===== src/rtl/led_blink_multi_pkg.sv =====
// led_blink_multi_pkg: shared definitions for the multi-channel LED blinker.
//   mode_t       - channel mode encodings (OFF / ON / BLINK / ONESHOT)
//   ch_width()   - channel-select width, at least 1 bit
//   DUTY_DEFAULT - PWM duty after reset (full brightness); used only when
//                  LED_BLINK_PWM_DIM_EN is defined
package led_blink_multi_pkg;

  typedef enum logic [1:0] {
    MODE_OFF     = 2'b00,
    MODE_ON      = 2'b01,
    MODE_BLINK   = 2'b10,
    MODE_ONESHOT = 2'b11
  } mode_t;

  localparam logic [3:0] DUTY_DEFAULT = 4'd15;

  function automatic int ch_width(input int n);
    return (n > 1) ? $clog2(n) : 1;
  endfunction

endpackage


===== src/rtl/led_blink_chan.sv =====
// led_blink_chan: one LED channel. Holds mode, half-period, tick counter and
// LED state. A write always beats a tick arriving in the same cycle.
// Ports:
//   clock, reset_n       - clock, synchronous active-low reset
//   tick                 - one-cycle prescaler enable
//   wr                   - write strobe for this channel (already decoded)
//   wr_mode, wr_half     - config carried with the write
//   wr_duty, pwm_cnt     - PWM duty and shared PWM phase (LED_BLINK_PWM_DIM_EN only)
//   led                  - registered LED drive
// Optional: LED_BLINK_PWM_DIM_EN adds duty storage and PWM gating of led.
module led_blink_chan
  import led_blink_multi_pkg::*;
#(
  parameter int CNT_W = 16
) (
  input  logic             clock,
  input  logic             reset_n,
  input  logic             tick,
  input  logic             wr,
  input  mode_t            wr_mode,
  input  logic [CNT_W-1:0] wr_half,
`ifdef LED_BLINK_PWM_DIM_EN
  input  logic [3:0]       wr_duty,
  input  logic [3:0]       pwm_cnt,
`endif
  output logic             led
);

  mode_t            mode_q, mode_d;
  logic [CNT_W-1:0] half_q, half_d;
  logic [CNT_W-1:0] cnt_q, cnt_d;
  logic             raw_q, raw_d;
  logic             at_end;

  // cnt never exceeds half-1, so this compare is the only terminal condition
  assign at_end = (cnt_q == half_q - 1'b1);

  always_comb begin
    mode_d = mode_q;
    half_d = half_q;
    cnt_d  = cnt_q;
    raw_d  = raw_q;
    if (wr) begin
      mode_d = wr_mode;
      half_d = (wr_half == '0) ? CNT_W'(1) : wr_half;
      cnt_d  = '0;
      raw_d  = (wr_mode != MODE_OFF);
    end else if (tick) begin
      case (mode_q)
        MODE_BLINK: begin
          if (at_end) begin
            raw_d = ~raw_q;
            cnt_d = '0;
          end else begin
            cnt_d = cnt_q + 1'b1;
          end
        end
        MODE_ONESHOT: begin
          if (at_end) begin
            raw_d  = 1'b0;
            mode_d = MODE_OFF;
          end else begin
            cnt_d = cnt_q + 1'b1;
          end
        end
        default: ;  // OFF / ON hold
      endcase
    end
  end

  always_ff @(posedge clock) begin
    if (!reset_n) begin
      mode_q <= MODE_OFF;
      half_q <= CNT_W'(1);
      cnt_q  <= '0;
      raw_q  <= 1'b0;
    end else begin
      mode_q <= mode_d;
      half_q <= half_d;
      cnt_q  <= cnt_d;
      raw_q  <= raw_d;
    end
  end

`ifdef LED_BLINK_PWM_DIM_EN
  logic [3:0] duty_q, duty_d;
  logic       led_q;

  assign duty_d = wr ? wr_duty : duty_q;

  // Gate from next-state values so a write is still visible with latency 1.
  always_ff @(posedge clock) begin
    if (!reset_n) begin
      duty_q <= DUTY_DEFAULT;
      led_q  <= 1'b0;
    end else begin
      duty_q <= duty_d;
      led_q  <= raw_d && (pwm_cnt <= duty_d);
    end
  end

  assign led = led_q;
`else
  assign led = raw_q;
`endif

endmodule


===== src/rtl/led_blink_multi.sv =====
// led_blink_multi: multi-channel runtime-configurable LED blinker.
// A shared prescaler emits a one-cycle tick every CLK_HZ/TICK_HZ clocks;
// CHANNELS independent led_blink_chan instances count half-periods in ticks.
// Ports:
//   clock, reset_n   - clock, synchronous active-low reset
//   cfg_valid/ready  - write handshake (ready is 1 every cycle after reset)
//   cfg_ch           - target channel; values >= CHANNELS are accepted and dropped
//   cfg_mode         - 00 OFF, 01 ON, 10 BLINK, 11 ONESHOT
//   cfg_half         - half-period in ticks (0 is treated as 1)
//   cfg_duty         - PWM duty 0..15 (LED_BLINK_PWM_DIM_EN only)
//   led              - LED drive, active high
//   tick             - prescaler pulse, for debug / sync
// Optional: LED_BLINK_PWM_DIM_EN enables per-channel PWM dimming.
// TICK_DIV = CLK_HZ/TICK_HZ must be >= 2 and divide exactly.
module led_blink_multi
  import led_blink_multi_pkg::*;
#(
  parameter  int CLK_HZ   = 50_000_000,
  parameter  int TICK_HZ  = 1000,
  parameter  int CHANNELS = 4,
  parameter  int CNT_W    = 16,
  localparam int CH_W     = ch_width(CHANNELS)
) (
  input  logic                clock,
  input  logic                reset_n,
  input  logic                cfg_valid,
  output logic                cfg_ready,
  input  logic [CH_W-1:0]     cfg_ch,
  input  logic [1:0]          cfg_mode,
  input  logic [CNT_W-1:0]    cfg_half,
`ifdef LED_BLINK_PWM_DIM_EN
  input  logic [3:0]          cfg_duty,
`endif
  output logic [CHANNELS-1:0] led,
  output logic                tick
);

  localparam int TICK_DIV = CLK_HZ / TICK_HZ;
  localparam int PCNT_W   = $clog2(TICK_DIV);
  localparam logic [PCNT_W-1:0] PCNT_LAST = PCNT_W'(TICK_DIV - 1);

  logic [PCNT_W-1:0] pcnt;
  logic              pwrap;

  assign pwrap = (pcnt == PCNT_LAST);

  always_ff @(posedge clock) begin
    if (!reset_n) begin
      pcnt      <= '0;
      tick      <= 1'b0;
      cfg_ready <= 1'b0;
    end else begin
      cfg_ready <= 1'b1;
      tick      <= pwrap;
      pcnt      <= pwrap ? '0 : pcnt + 1'b1;
    end
  end

`ifdef LED_BLINK_PWM_DIM_EN
  logic [3:0] pwm_cnt;

  always_ff @(posedge clock) begin
    if (!reset_n) pwm_cnt <= '0;
    else          pwm_cnt <= pwm_cnt + 4'd1;
  end
`endif

  logic  accept;
  mode_t wr_mode;

  assign accept  = cfg_valid && cfg_ready;
  assign wr_mode = mode_t'(cfg_mode);

  // Out-of-range cfg_ch matches no instance, so such writes vanish.
  for (genvar i = 0; i < CHANNELS; i++) begin : g_chan
    logic wr;
    assign wr = accept && (cfg_ch == CH_W'(i));

    led_blink_chan #(.CNT_W(CNT_W)) u_chan (
      .clock   (clock),
      .reset_n (reset_n),
      .tick    (tick),
      .wr      (wr),
      .wr_mode (wr_mode),
      .wr_half (cfg_half),
`ifdef LED_BLINK_PWM_DIM_EN
      .wr_duty (cfg_duty),
      .pwm_cnt (pwm_cnt),
`endif
      .led     (led[i])
    );
  end

endmodule


===== config.mk =====
export PLATFORM = asap7
export DESIGN_NAME = led_blink_multi
export DESIGN_NICKNAME = d
export VERILOG_FILES = /design/src/rtl/led_blink_multi_pkg.sv /design/src/rtl/led_blink_chan.sv /design/src/rtl/led_blink_multi.sv
export SDC_FILE = /design/constraint.sdc
export NUM_CORES = 1
export LEC_CHECK = 0
export BUFFER_PORTS_ARGS = -buffer_cell BUFx2_ASAP7_75t_R
export CAP_MARGIN = 5
export CORE_MARGIN = 2
export CORE_UTILIZATION = 40
export CORNER = WC
export CTS_BUF_LIST = BUFx4_ASAP7_75t_R
export DETAILED_ROUTE_END_ITERATION = 12
export PLACE_DENSITY_LB_ADDON = 0.1
export SLEW_MARGIN = 20
export SYNTH_ARGS = -nofsm -noshare
export SYNTH_HDL_FRONTEND = slang
export SYNTH_SLANG_ARGS = --single-unit

===== constraint.sdc =====
# times in ps, capacitances in fF
create_clock -name clock -period 794 [get_ports clock]
set_input_delay 39.7 -clock clock [delete_from_list [all_inputs] [get_ports clock]]
set_output_delay 39.7 -clock clock [all_outputs]
set_load 1 [all_outputs]

Yosys cells after proc, flatten, opt, wreduce, memory -nomap -nowiden

Cells that the tools add are included.

Add/subtract/negate cells: 9
Equal/unequal tests: 28
Muxes and demuxes: 50
Bitwise operators: 5
Reduce and logical (&&, ||, !) cells: 45

Operator list:

| cell                                                 | number |
|---|---|
| two-way mux 16 bit                                   | 9 |
| case mux 16 bit (2 select lines)                     | 4 |
| adder 16 x 1 -> 16 bit (second input constant)       | 5 |
| equality test 16 bit                                 | 4 |
| subtractor 16 x 1 -> 16 bit (second input constant)  | 4 |
| nonzero test 2 bit                                   | 17 |
| two-way mux 2 bit                                    | 16 |
| != test 3 x 1 -> 1 bit (second input constant)       | 8 |
| AND reduction 3 bit                                  | 8 |
| equality test 2 bit (second input constant)          | 10 |
| two-way mux 1 bit                                    | 17 |
| equality test 16 bit (second input constant)         | 1 |
| zero test 16 bit                                     | 1 |
| AND reduction 4 bit                                  | 4 |
| nonzero test 3 bit                                   | 4 |
| OR reduction 2 bit                                   | 5 |
| != test 2 bit (second input constant)                | 4 |
| case mux 1 bit (2 select lines)                      | 4 |
| logical AND 1 bit                                    | 5 |
| NOT 1 bit                                            | 5 |
| equality test 2 x 1 -> 1 bit (second input constant) | 1 |
| zero test 2 bit                                      | 1 |

Flip-flop bits (word level): 158
Bits of input ports: 23
Output and inout bits: 6
Word-level logic and storage cells: 156

Longest topological paths before layout

Gate-level depths: netlist of the first run.

Depth in word-level cells: 6
Gate-level depth with buffers: 13
Gate-level depth less buffers: 8

By module

Synthesis of the first run repeated with hierarchy kept, for this count alone.

Cell total of the unflattened synthesis: 1,425
Area, all modules: 173.619 µm²

Modules (own cells, without submodules):

| module          | times used | cells an instance | area an instance (µm²) | sequential area each (µm²) |
|---|---|---|---|---|
| led_blink_chan  | 4          | 333               | 40.285                 | 10.206 |
| led_blink_multi | 1          | 93                | 12.480                 | 5.249 |

Worst setup path after synthesis of the first run

No wires, ideal clock.

Path kind: reg2reg
Start point: reg g_chan[1].u_chan.half_q[2]
End point: reg g_chan[1].u_chan.cnt_q[10]
Setup time: 27.3 ps
Arrival: 628.0 ps
Required time: 766.7 ps
Setup slack: 138.7 ps
Stages on the path, launching flop included: 11
Buffers on the path: 2
Period minus slack after synthesis: 655.3 ps
Cell sequence: DFFHQNx1 -> AND5x2 -> AND5x2 -> XNOR2x2 -> AO21x1 -> OR5x1 -> OAI21x1 -> BUFx2 -> AO21x1 -> AO32x1 -> BUFx3

Cells in the longest elaborated chain, start to end: 4
Elaborated cells on any way between the ends: 6
Those cells by class: add/sub (1); eq/ne (2); mux (2); reduce/logical (1)

Ends and longest elaborated chain:

| item                                                                           | line                 | RTL |
|---|---|---|
| from (decl)                                                                    | led_blink_chan.sv:30 | `logic [CNT_W-1:0] half_q, half_d;` |
| from (signal assigned)                                                         | led_blink_chan.sv:79 | `half_q <= half_d;` |
| subtractor 16 x 1 -> 16 bit (*)                                                | led_blink_chan.sv:36 | `assign at_end = (cnt_q == half_q - 1'b1);` |
| equality test 16 bit (*)                                                       | led_blink_chan.sv:36 |  |
| two-way mux 16 bit / != test 2 bit (equally long branches)                     | n/a                  |  |
| case mux 16 bit (2 select lines) / AND reduction 3 bit (equally long branches) | n/a                  |  |
| to (signal assigned)                                                           | led_blink_chan.sv:80 | `cnt_q <= cnt_d;` |
| to (decl)                                                                      | led_blink_chan.sv:31 | `logic [CNT_W-1:0] cnt_q, cnt_d;` |

Every way passes the cells marked *; elsewhere a longest branch is shown, timed or not.
A chain may end at the register's enable or synchronous reset.

Final worst setup path of the first run

Start point: reg g_chan[0].u_chan.half_q[1]
End point: reg g_chan[0].u_chan.raw_q

Cells in the longest elaborated chain, start to end: 4
Elaborated cells on any way between the ends: 5
Those cells by class: add/sub (1); eq/ne (3); reduce/logical (1)

Ends and longest elaborated chain:

| item                                     | line                 | RTL |
|---|---|---|
| from (decl)                              | led_blink_chan.sv:30 |  |
| from (signal assigned)                   | led_blink_chan.sv:79 |  |
| subtractor 16 x 1 -> 16 bit (*)          | led_blink_chan.sv:36 |  |
| equality test 16 bit (*)                 | led_blink_chan.sv:36 |  |
| != test 3 x 1 -> 1 bit (no source line)  | n/a                  |  |
| AND reduction 4 bit (no source line) (*) | n/a                  |  |
| to (signal assigned)                     | led_blink_chan.sv:81 | `raw_q <= raw_d;` |
| to (decl)                                | led_blink_chan.sv:32 | `logic raw_q, raw_d;` |

Marked as above.

==> impl_results.md, run 1 <==
- Slew Limit Headroom: 0.3449
- Clock sink count: 158
- Gate Count Post-Synth: about 1300
- XOR/XNOR Fraction of Synth Area: 0.08345
- Dominant cell type by area after synthesis: DFFHQNx1
- Initial core utilization: 0.4046
- Vias per cell: 7.789
- Outcome: finished clean
- I/O pin count: 29
- Fin crit period: about 700 ps
- Synth async-reset ratio: 0
- Adder-cell area share of the yosys netlist: 0
- Delay-heaviest family, CP: simple AND/OR/NAND/NOR gates
- Post-route cell area: 154.1 um^2
- Unique cell type count in the Yosys netlist: 41
- Critical Path RT: 890 ps
- Tcrit/Tclk final: 0.8973
- Critical path endpoint category: register
- Drt drc: 0
- Worst-path fanout max: 12
- CP Data Arrival Time: slightly above 800 ps
- FILL cells: 1881
- Clock Latency Late Sink: around 120 ps
- Combinational family with the most area after synthesis: simple AND/OR/NAND/NOR gates
- Post-CTS Resized: 0
- Worst Path Buf+Inv: 0
- Pleak: 1994 nW
- Yosys top cell area share: 0.2997
- Internal Power: between 0.2 and 0.3 mW
- Vias: ~11000
- Global Route Usage Sum: 0.06801
- # hold bufs at CTS: 24
- Share of layout cells above drive strength 1: 0.3466
- Slew Limit Fails: 0
- Area share of and/or/nand/nor cells after synthesis: 0.3012
- CTS tree: built
- Pre-antenna DRT Iters: 4
- Final Util: 0.4055
- Share of power burned in registers: 0.537
- Die Y: roughly 24 um
- Worst vdd ir: approximately 0.69 mV
- Post-Syn Nets: about 1300
- Worst slack at placement: between 90 and 100 ps
- Total CTS buffers: 17
- Nets@finish: 1219
- First-pass GRT wire length: just under 5000 um
- YS warnings: 1
- Part of the power in combinational logic: 0.161
- Final WL: around 3200 um
- Critical Path, Cell by Cell: AND4x1, AND5x1, XNOR2x2, OR5x1, OR5x1, OR4x1, NAND3x1, OA211x2
- Total die area: approximately 560 um^2
- WL per Instance: 2.346 um
- Clock network fraction of design power: 0.303
- Antenna diode count: 0
- Worst Skew: between 9 and 10 ps
- Most numerous cell in the Yosys netlist: DFFHQNx1
- Detail Route Antenna Nets: 0
- 1st-iter DRT viols: 299
- Crit path kind: reg2reg
- H-tree depth: 4
- Max frequency: between 1000 and 1500 MHz
- Switching Share: 0.2980
- Synth Flop Type: DFFHQNx1
- Area after DPL: around 150 um^2
- Post-Syn Area: approximately 150 um^2
- Syn-to-layout area delta: 0.2374%
- Number of max-cap violations: 0
- Setup TNS: 0 ps
- HPWL after DPL: between 2000 and 2500 um
- Die X: around 24 um
- Clk slew on worst S/H paths: approximately 44 ps
- Worst Hold Class: in2reg
- Post-CTS Setup Inserts: 0
- PortBufs: 28
- Pwr Density: between 2000 and 2500 nW/um^2
- Synth top cells by count: DFFHQNx1 (158), BUFx2 (145), INVx1 (117)
- Largest net degree at the start of global routing: between 50 and 60
- Hold Vio Cnt, Final: 0
- Reg area: 46.07 um^2
- Sequential element share of the synthesized area: 0.2997
- Worst setup SP type: register
- Final WS setup: slightly above 80 ps
- Top cells by area, synth: DFFHQNx1 (30%), BUFx2 (6.9%), OA211x2 (6.2%), NAND2x1 (5.5%), XNOR2x2 (5.4%)
- Psw: around 0.11 mW
- Worst path slowest cell: AND4x1
- Gp weighted congestion: 0.5500
- CP max stage delay: 115 ps
- Vias in the first global route: roughly 9300
- Post-synthesis compound-gate area fraction: 0.2023
- # rows: 72
- Core ar.: about 380 um^2
- Worst-Margin Slew: around 210 ps
- Most frequent CP cell: OR5x1
- Setup violations, final: 0
- Root buffer cell: BUFx4
- Flops & latches, synth: between 150 and 200
- Multi-input logic area: ~90 um^2
- Syn avg cell area: 0.1217 um^2
- Max Root-Sink Buffers: 2
- RSZ-0062 raised after global routing: false
- Remaining global-route overflow: 0
metrics by stage:
| step | power (mW) | hold WS (ps) | cells |
|---|---|---|---|
| 3_5_place_dp | 0.2571 | 101.3 | 1284 |
| 6_report | 0.3610 | 10.18 | 1353 |
| 3_3_place_gp | 0.2573 | 102.3 | 1284 |
| 4_1_cts | 0.3628 | 0.5303 | 1340 |
| 5_1_grt | 0.3732 | 0.2658 | 1353 |
| 2_1_floorplan | 0.2529 | 23.68 | 1263 |
worst register-to-register path: stages, from the launching register on:
cell and delay, ps:
DFFHQNx1 108, AND4x1 115, AND5x1 85, XNOR2x2 59, OR5x1 80, OR5x1 99, OR4x1 72, NAND3x1 26
OA211x2 45
area by class of cell:
type	count	share of cell area
well taps	144	0.02725
clock buffers	17	0.01126
inverters	117	0.03321
multi-input cells	826	0.5855
repair buffers	76	0.03605
clock inverters	15	0.007758
flip-flops and latches	158	0.2990
per-layer routing:
| layer | up-vias | wire (um) | part of all wire | global-route usage |
|---|---|---|---|---|
| M1 | 4266 | - | - | - |
| M6 | 0 | 0 | 0 | 0 |
| M5 | 0 | 46 | 0.014 | 0.01316 |
| M3 | 363 | 1552 | 0.49 | 0.1344 |
| M2 | 5873 | 1388 | 0.44 | 0.1609 |
| M4 | 37 | 186 | 0.059 | 0.02141 |
| M7 | - | 0 | 0 | 0 |
cells in the final DEF (no fill, tap or decap), types with 48 or more instances in the layout:
cell type and n:
NAND2x1 97, BUFx2 75, OA211x2 82, XNOR2x2 52, INVx1 117, DFFHQNx1 158, OR3x1 48, AND3x1 61
OR2x2 54, AO21x1 63
kinds of logic after synthesis:
kind of cell / Yosys count
AO/OA/AOI/OAI: 266
buffers and inverters: 279
XOR/XNOR: 80
flip-flops: 158
AND/OR/NAND/NOR: 480
sequential cells by signal, indices dropped and copies added (netlist names):
signal                count
g_chan.u_chan.half_q     64
g_chan.u_chan.led         4
pcnt                     16
tick                      1
g_chan.u_chan.cnt_q      64
cfg_ready                 1
g_chan.u_chan.mode_q      8
path summary, 6_finish.rpt:
path         depth (start not counted)                    endpoint                        from  slack, ps
max                                  8        g_chan[0].u_chan.led  g_chan[0].u_chan.half_q[1]         82
min                                  3  g_chan[0].u_chan.half_q[6]                 cfg_half[6]         10
max reg2reg                          8        g_chan[0].u_chan.led  g_chan[0].u_chan.half_q[1]         82
min reg2reg                          2                    pcnt[13]                    pcnt[13]        102
power groups by stage:
stage	Sequential [mW]	Combinational [mW]	Clock [mW]
floorplan	0.200	0.0524	0
global placement	0.202	0.0555	0
detailed placement	0.202	0.0553	0
CTS	0.194	0.0573	0.112
global route	0.194	0.0612	0.118
finish	0.194	0.0580	0.109
Power figures use the tool's default switching activity.
==> inputs of run 2 (changes only) <==
GPL_TIMING_DRIVEN = 0   (was unset)
==> run 2 against run 1 <==
Utilization is 2.7 points higher. Global-route usage up 0.62 points. First-iteration DRC count is 4.7% lower. Combinational power up 12%. Flip-flop and latch count unchanged. Maximum frequency down 0.48%. Sequential share of layout area fell by 1.9 points. Cell area up 6.6%. Register-to-register slack got worse by 3 ps. Worst hold slack improved by 2.2 ps. Largest power group unchanged.
==> impl_results.md, run 2 (synthesis gave the netlist of run 1 again) <==
- Critical Path RT: 893 ps (+3 ps)
- Total CTS buffers: 17 (unchanged)
- M4 wire length: 223 um (+20%)
- Crit path to: g_chan[1].u_chan.cnt_q[14]
- Drt drc: 0 (unchanged)
- Die X: 23.61 um (unchanged)
- Post-CTS Resized: 0 (unchanged)
- Slew Limit Headroom: 0.5509 (+0.2060)
- Delay-heaviest family, CP: simple AND/OR/NAND/NOR gates
- Final WL: 3427 um (+8.0%)
- Worst Path Buf+Inv: 2 (+2)
- Setup TNS: 0 ps (unchanged)
- Worst-Margin Slew: 143.7 ps (-65.93 ps)
- Detail Route Antenna Nets: 0 (unchanged)
- CP max stage delay: 114 ps (about the same)
- Share of layout cells above drive strength 1: 0.4100 (+0.06344)
- # hold bufs at CTS: 7 (-71%)
- Die Y: 23.61 um (unchanged)
- RSZ-0062 raised after global routing: false
- Worst vdd ir: 0.7913 mV (+15%)
- Outcome: finished clean
- Worst path depth: 10 (+2)
- R2r endpoint: g_chan[1].u_chan.cnt_q[14]
- WL per Instance: 2.311 um (-1.5%)
- Most frequent cells in the layout: BUFx2 (189), DFFHQNx1 (158), INVx1 (117), NAND2x1 (97), OA211x2 (82)
- Vias in the first global route: 10170 (+9.0%)
- Final Util: 0.4325 (+0.02693)
- Max Root-Sink Buffers: 2 (unchanged)
- Clk slew on worst S/H paths: 41 ps (-2 ps)
- Crit path kind: reg2reg
- Fin crit period: 715.9 ps (+3.464 ps)
- Largest net degree at the start of global routing: 17 (-68%)
- Max frequency: 1397 MHz (-0.48%)
- Global Route Usage Sum: 0.07421 (+0.006202)
- Dpl cells: 1435 (+12%)
- Final std cells w/o fill: 1483 (+9.6%)
- Critical path endpoint category: register
- Nets@finish: 1349 (+11%)
- Vias per cell: 7.564 (-2.9%)
- # rows: 72 (unchanged)
- Crit. Startpoint: g_chan[1].u_chan.half_q[2]
- DR WL M3: 1681 um (+8.3%)
- Gp weighted congestion: 0.5602 (+1.9%)
- HPWL after DPL: 2546 um (+14%)
- Core ar.: 380.0 um^2 (unchanged)
- Critical R2R Launch: g_chan[1].u_chan.half_q[2]
- Worst-path fanout max: 10 (-2)
- Most common cell after layout, fill and taps aside: BUFx2
- Biggest regs: g_chan.u_chan.cnt_q (64), g_chan.u_chan.half_q (64), pcnt (16)
- Antenna diode count: 0 (unchanged)
- Pleak: 2277 nW (+14%)
- Clock Latency Late Sink: 120 ps (about the same)
- Worst setup SP type: register
- Root buffer cell: BUFx4
- Tcrit/Tclk final: 0.9016 (+0.004363)
- Hold Vio Cnt, Final: 0 (unchanged)
- CP Data Arrival Time: 815 ps (+7 ps)
- CTS tree: built
- PortBufs: 28 (unchanged)
- 1st-iter DRT viols: 285 (-4.7%)
- H-tree depth: 4 (unchanged)
- Pwr Density: 2246 nW/um^2 (-4.1%)
- Clock sink count: 158 (unchanged)
- Vias: 11220 (+6.4%)
- Syn-to-layout area delta: 6.894%
- Number of max-cap violations: 0 (unchanged)
- I/O pin count: 29 (unchanged)
- Final Total Pwr: 0.3692 mW (+2.3%)
- Worst path slowest cell: DFFHQNx1
- Flop2flop setup slack: 78 ps (-3 ps)
- Slew Limit Fails: 0 (unchanged)
- First-pass GRT wire length: 5331 um (+7.9%)
- Critical Path, Cell by Cell: AND5x2, AND5x2, XNOR2x2, AO21x1, OR5x1, OAI21x1, BUFx2, AO21x1, AO32x1, BUFx3
- Initial core utilization: 0.4046 (unchanged)
- Pre-antenna DRT Iters: 3 (-1)
- Worst Hold Class: in2reg
- Worst Skew: 9.337 ps (-0.1856 ps)
- Total die area: 557.2 um^2 (unchanged)
- R2R depth: 10 (+2)
- Remaining global-route overflow: 0 (unchanged)
- M2 Wirelength: 1469 um (+5.8%)
- Post-CTS Setup Inserts: 0 (unchanged)
- Setup violations, final: 0 (unchanged)
## run 2: cell types whose count changed in the layout (fill, tap and decap cells not counted), moves of 2 or more
| cell | before | now |
|---|---|---|
| BUFx6f | 0 | 4 |
| BUFx2 | 75 | 189 |
| INVx4 | 3 | 1 |
| BUFx3 | 1 | 12 |
## run 2: metrics by stage
stage / area, um^2 / setup slack [ps] / hold slack, ps
after floorplan: 153.7 / 138.7 / 23.68
after global placement: 160.0 / 82.70 / 75.86
after detailed placement: 160.0 / 82.56 / 76.83
after CTS: 163.7 / 77.53 / 0.4398
after global routing: 164.3 / 52.63 / 0.5089
final: 164.3 / 78.11 / 12.39
## run 2: area by class of cell
| type | count | area [um^2] |
|---|---|---|
| clock inverters | 14 | 1.356 |
| inverters | 117 | 5.118 |
| plain buffers | 162 | 12.32 |
| fillers | 1958 | 215.7 |
| clock buffers | 18 | 1.837 |
| repair buffers | 44 | 3.208 |
| well taps | 144 | 4.199 |
| multi-input cells | 826 | 90.24 |
| flip-flops and latches | 158 | 46.07 |
## run 2: worst register-to-register path: stages (launching register included)
cell	delay (ps)
DFFHQNx1	114
AND5x2	95
AND5x2	78
XNOR2x2	58
AO21x1	34
OR5x1	95
OAI21x1	59
BUFx2	69
AO21x1	34
AO32x1	35
BUFx3	25
## run 2: how the worst min path moves through the flow
stage | start | end | depth (start not counted)
6_report | reset_n | cfg_ready | 3
5_1_grt | cfg_half[3] | g_chan[3].u_chan.half_q[3] | 3
4_1_cts | cfg_half[5] | g_chan[2].u_chan.half_q[5] | 3
3_5_place_dp | reset_n | cfg_ready | 1
3_3_place_gp | reset_n | cfg_ready | 1
2_1_floorplan | reset_n | cfg_ready | 0
## run 2: layer usage
metal	vias up	GRT usage	share of wire
M6	0	0.0003269	0.00029
M3	432	0.1487	0.49
M4	43	0.01933	0.065
M7	-	0	0
M2	6214	0.1764	0.43
M1	4526	-	-
M5	2	0.01458	0.015
## run 2: where the power goes
| group | internal [mW] | switching, mW |
|---|---|---|
| Sequential | 0.189 | 0.00432 |
| Clock | 0.0385 | 0.0723 |
| Combinational | 0.0301 | 0.0331 |
| Total | 0.257 | 0.110 |
==> inputs of run 3 (changes only) <==
CELL_PAD_IN_SITES_DETAIL_PLACEMENT = 0   (was unset)
CELL_PAD_IN_SITES_GLOBAL_PLACEMENT = 1   (was unset)
==> run 3 against run 2 <==
Clock skew rose by 0.99 ps. Register-to-register slack got worse by 2 ps. Maximum frequency fell by 0.24%.
==> impl_results.md, run 3 (synthesis gave the netlist of run 1 again) <==
- FILL cells: 2028 (+3.6%)
- Drt drc: 0 (unchanged)
- Worst Path Buf+Inv: 2 (unchanged)
- Gp weighted congestion: 0.5636 (+0.61%)
- CP Data Arrival Time: 821 ps (+6 ps)
- Antenna diode count: 0 (unchanged)
- Global Route Usage Sum: 0.07699 (+0.002780)
- Slew Limit Headroom: 0.5289 (-0.02200)
- Worst-Margin Slew: 150.7 ps (+7.039 ps)
- Final Util: 0.4338 (+0.001304)
- Flop2flop setup slack: 76 ps (-2 ps)
- Largest net degree at the start of global routing: 17 (unchanged)
- Post-CTS Resized: 0 (unchanged)
- Worst setup SP type: register
- WL per Instance: 2.386 um (+3.2%)
- Clock network fraction of design power: 0.310 (+0.010)
- Most common cell after layout, fill and taps aside: BUFx2
- Clk slew on worst S/H paths: 43 ps (+2 ps)
- Crit. Startpoint: g_chan[1].u_chan.half_q[2]
- Internal Power: 0.2607 mW (+1.4%)
- Final WL: 3550 um (+3.6%)
- Biggest regs: g_chan.u_chan.cnt_q (64), g_chan.u_chan.half_q (64), pcnt (16)
- Share of layout cells above drive strength 1: 0.4122 (+0.002195)
- First-pass GRT wire length: 5485 um (+2.9%)
- Total die area: 557.2 um^2 (unchanged)
- Hold Vio Cnt, Final: 0 (unchanged)
- Most frequent cells in the layout: BUFx2 (194), DFFHQNx1 (158), INVx1 (117), NAND2x1 (97), OA211x2 (82)
- Total CTS buffers: 17 (unchanged)
- Crit path kind: reg2reg
- Remaining global-route overflow: 0 (unchanged)
- Pwr Density: 2276 nW/um^2 (+1.3%)
- Worst Hold Class: in2reg
- H-tree depth: 4 (unchanged)
- HPWL after DPL: 2599 um (+2.1%)
- Outcome: finished clean
- RSZ-0062 raised after global routing: false
- Core ar.: 380.0 um^2 (unchanged)
- Final Total Pwr: 0.3751 mW (+1.6%)
- Slew Limit Fails: 0 (unchanged)
- Setup violations, final: 0 (unchanged)
- Hold_sp: cfg_mode[0]
- 1st-iter DRT viols: 285 (unchanged)
- Worst-path fanout max: 10 (unchanged)
- Die X: 23.61 um (unchanged)
- Die Y: 23.61 um (unchanged)
- Pre-antenna DRT Iters: 4 (+1)
- Critical R2R Launch: g_chan[1].u_chan.half_q[2]
- Syn-to-layout area delta: 7.216%
- Fin crit period: 717.6 ps (+1.746 ps)
- Vias per cell: 7.647 (+1.1%)
- I/O pin count: 29 (unchanged)
- Clock sink count: 158 (unchanged)
- Max Root-Sink Buffers: 2 (unchanged)
- Initial core utilization: 0.4046 (unchanged)
- CTS tree: built
- Max frequency: 1393 MHz (-0.24%)
- Detail Route Antenna Nets: 0 (unchanged)
- Worst Skew: 10.33 ps (+0.9944 ps)
- Tcrit/Tclk final: 0.9038 (+0.002199)
- PortBufs: 28 (unchanged)
- Vias in the first global route: 10310 (+1.4%)
- Critical Path, Cell by Cell: AND5x2, AND5x2, XNOR2x2, AO21x1, OR5x1, OAI21x1, BUFx2, AO21x1, AO32x1, BUFx3
- Clock Latency Late Sink: 125 ps (+5 ps)
- Setup TNS: 0 ps (unchanged)
- Vias: 11380 (+1.4%)
- Worst vdd ir: 0.9039 mV (+14%)
- Critical path endpoint category: register
- Nets@finish: 1354 (+0.37%)
- CP max stage delay: 117 ps (+2 ps)
- Pleak: 2285 nW (+0.35%)
- Worst path slowest cell: DFFHQNx1
- # rows: 72 (unchanged)
- Part of the power in combinational logic: 0.175 (about the same)
- Share of power burned in registers: 0.515 (-0.009)
- Delay-heaviest family, CP: simple AND/OR/NAND/NOR gates
- Psw: 0.1121 mW (+2.2%)
- Switching Share: 0.2988 (+0.001620)
- Number of max-cap violations: 0 (unchanged)
- Root buffer cell: BUFx4
- Critical Path RT: 897 ps (+5 ps)
-- run 3: path summary, 6_finish.rpt --
check / depth (start not counted) / endpoint
setup / recovery: 10 / g_chan[1].u_chan.cnt_q[10]
hold / removal: 4 / g_chan[0].u_chan.mode_q[0]
setup reg to reg: 10 / g_chan[1].u_chan.cnt_q[10]
hold reg to reg: 2 / pcnt[14]
-- run 3: layout make-up --
type,count,area [um^2],share of cell area
Buffer,162,12.32,0.07474
Clock buffer,20,2.041,0.01238
Clock inverter,12,1.283,0.007784
Inverter,117,5.118,0.03105
Multi-Input combinational cell,826,90.24,0.5474
Sequential cell,158,46.07,0.2795
Tap cell,144,4.199,0.02547
Timing Repair Buffer,49,3.572,0.02167
-- run 3: through the flow --
step	hold slack [ps]	cell area [um^2]	instances	worst slack (ps)
final	18.00	164.8	1488	76.36
after global routing	2.250	164.8	1488	56.79
after CTS	6.446	164.8	1488	79.68
after detailed placement	75.44	160.0	1435	87.07
after global placement	76.21	160.0	1435	85.55
after floorplan	23.68	153.7	1263	138.7
-- run 3: power by group through the flow --
stage	Clock (mW)	Sequential, mW	Combinational [mW]
6_report	0.116	0.193	0.0656
5_1_grt	0.125	0.194	0.0690
3_3_place_gp	0	0.201	0.0642
2_1_floorplan	0	0.200	0.0524
4_1_cts	0.119	0.193	0.0659
3_5_place_dp	0	0.201	0.0643
-- run 3: worst register-to-register path: cells and delay by family (launching register included) --
family	cells	stage delay, ps
AND/OR/NAND/NOR	3	266
AO/OA/AOI/OAI	4	161
flip-flops	1	117
buffers and inverters	2	95
XOR/XNOR	1	59
-- run 3: per-layer routing --
metal,vias up,GRT usage,part of all wire,routed length (um)
M1,4536,-,-,-
M7,-,0,0,0
M3,439,0.1501,0.48,1696
M5,0,0.01665,0.014,48
M6,0,0,0,0
M2,6366,0.1841,0.44,1569
M4,38,0.02306,0.066,235
-- run 3: repair_timing --
| action | 4_1_cts | 5_1_grt |
|---|---|---|
| endpoints found under the hold margin | 56 | 0 |
| setup endpoints to repair | 0 | 0 |
| setup buffers | 0 | 0 |
| hold buffers | 21 | 0 |
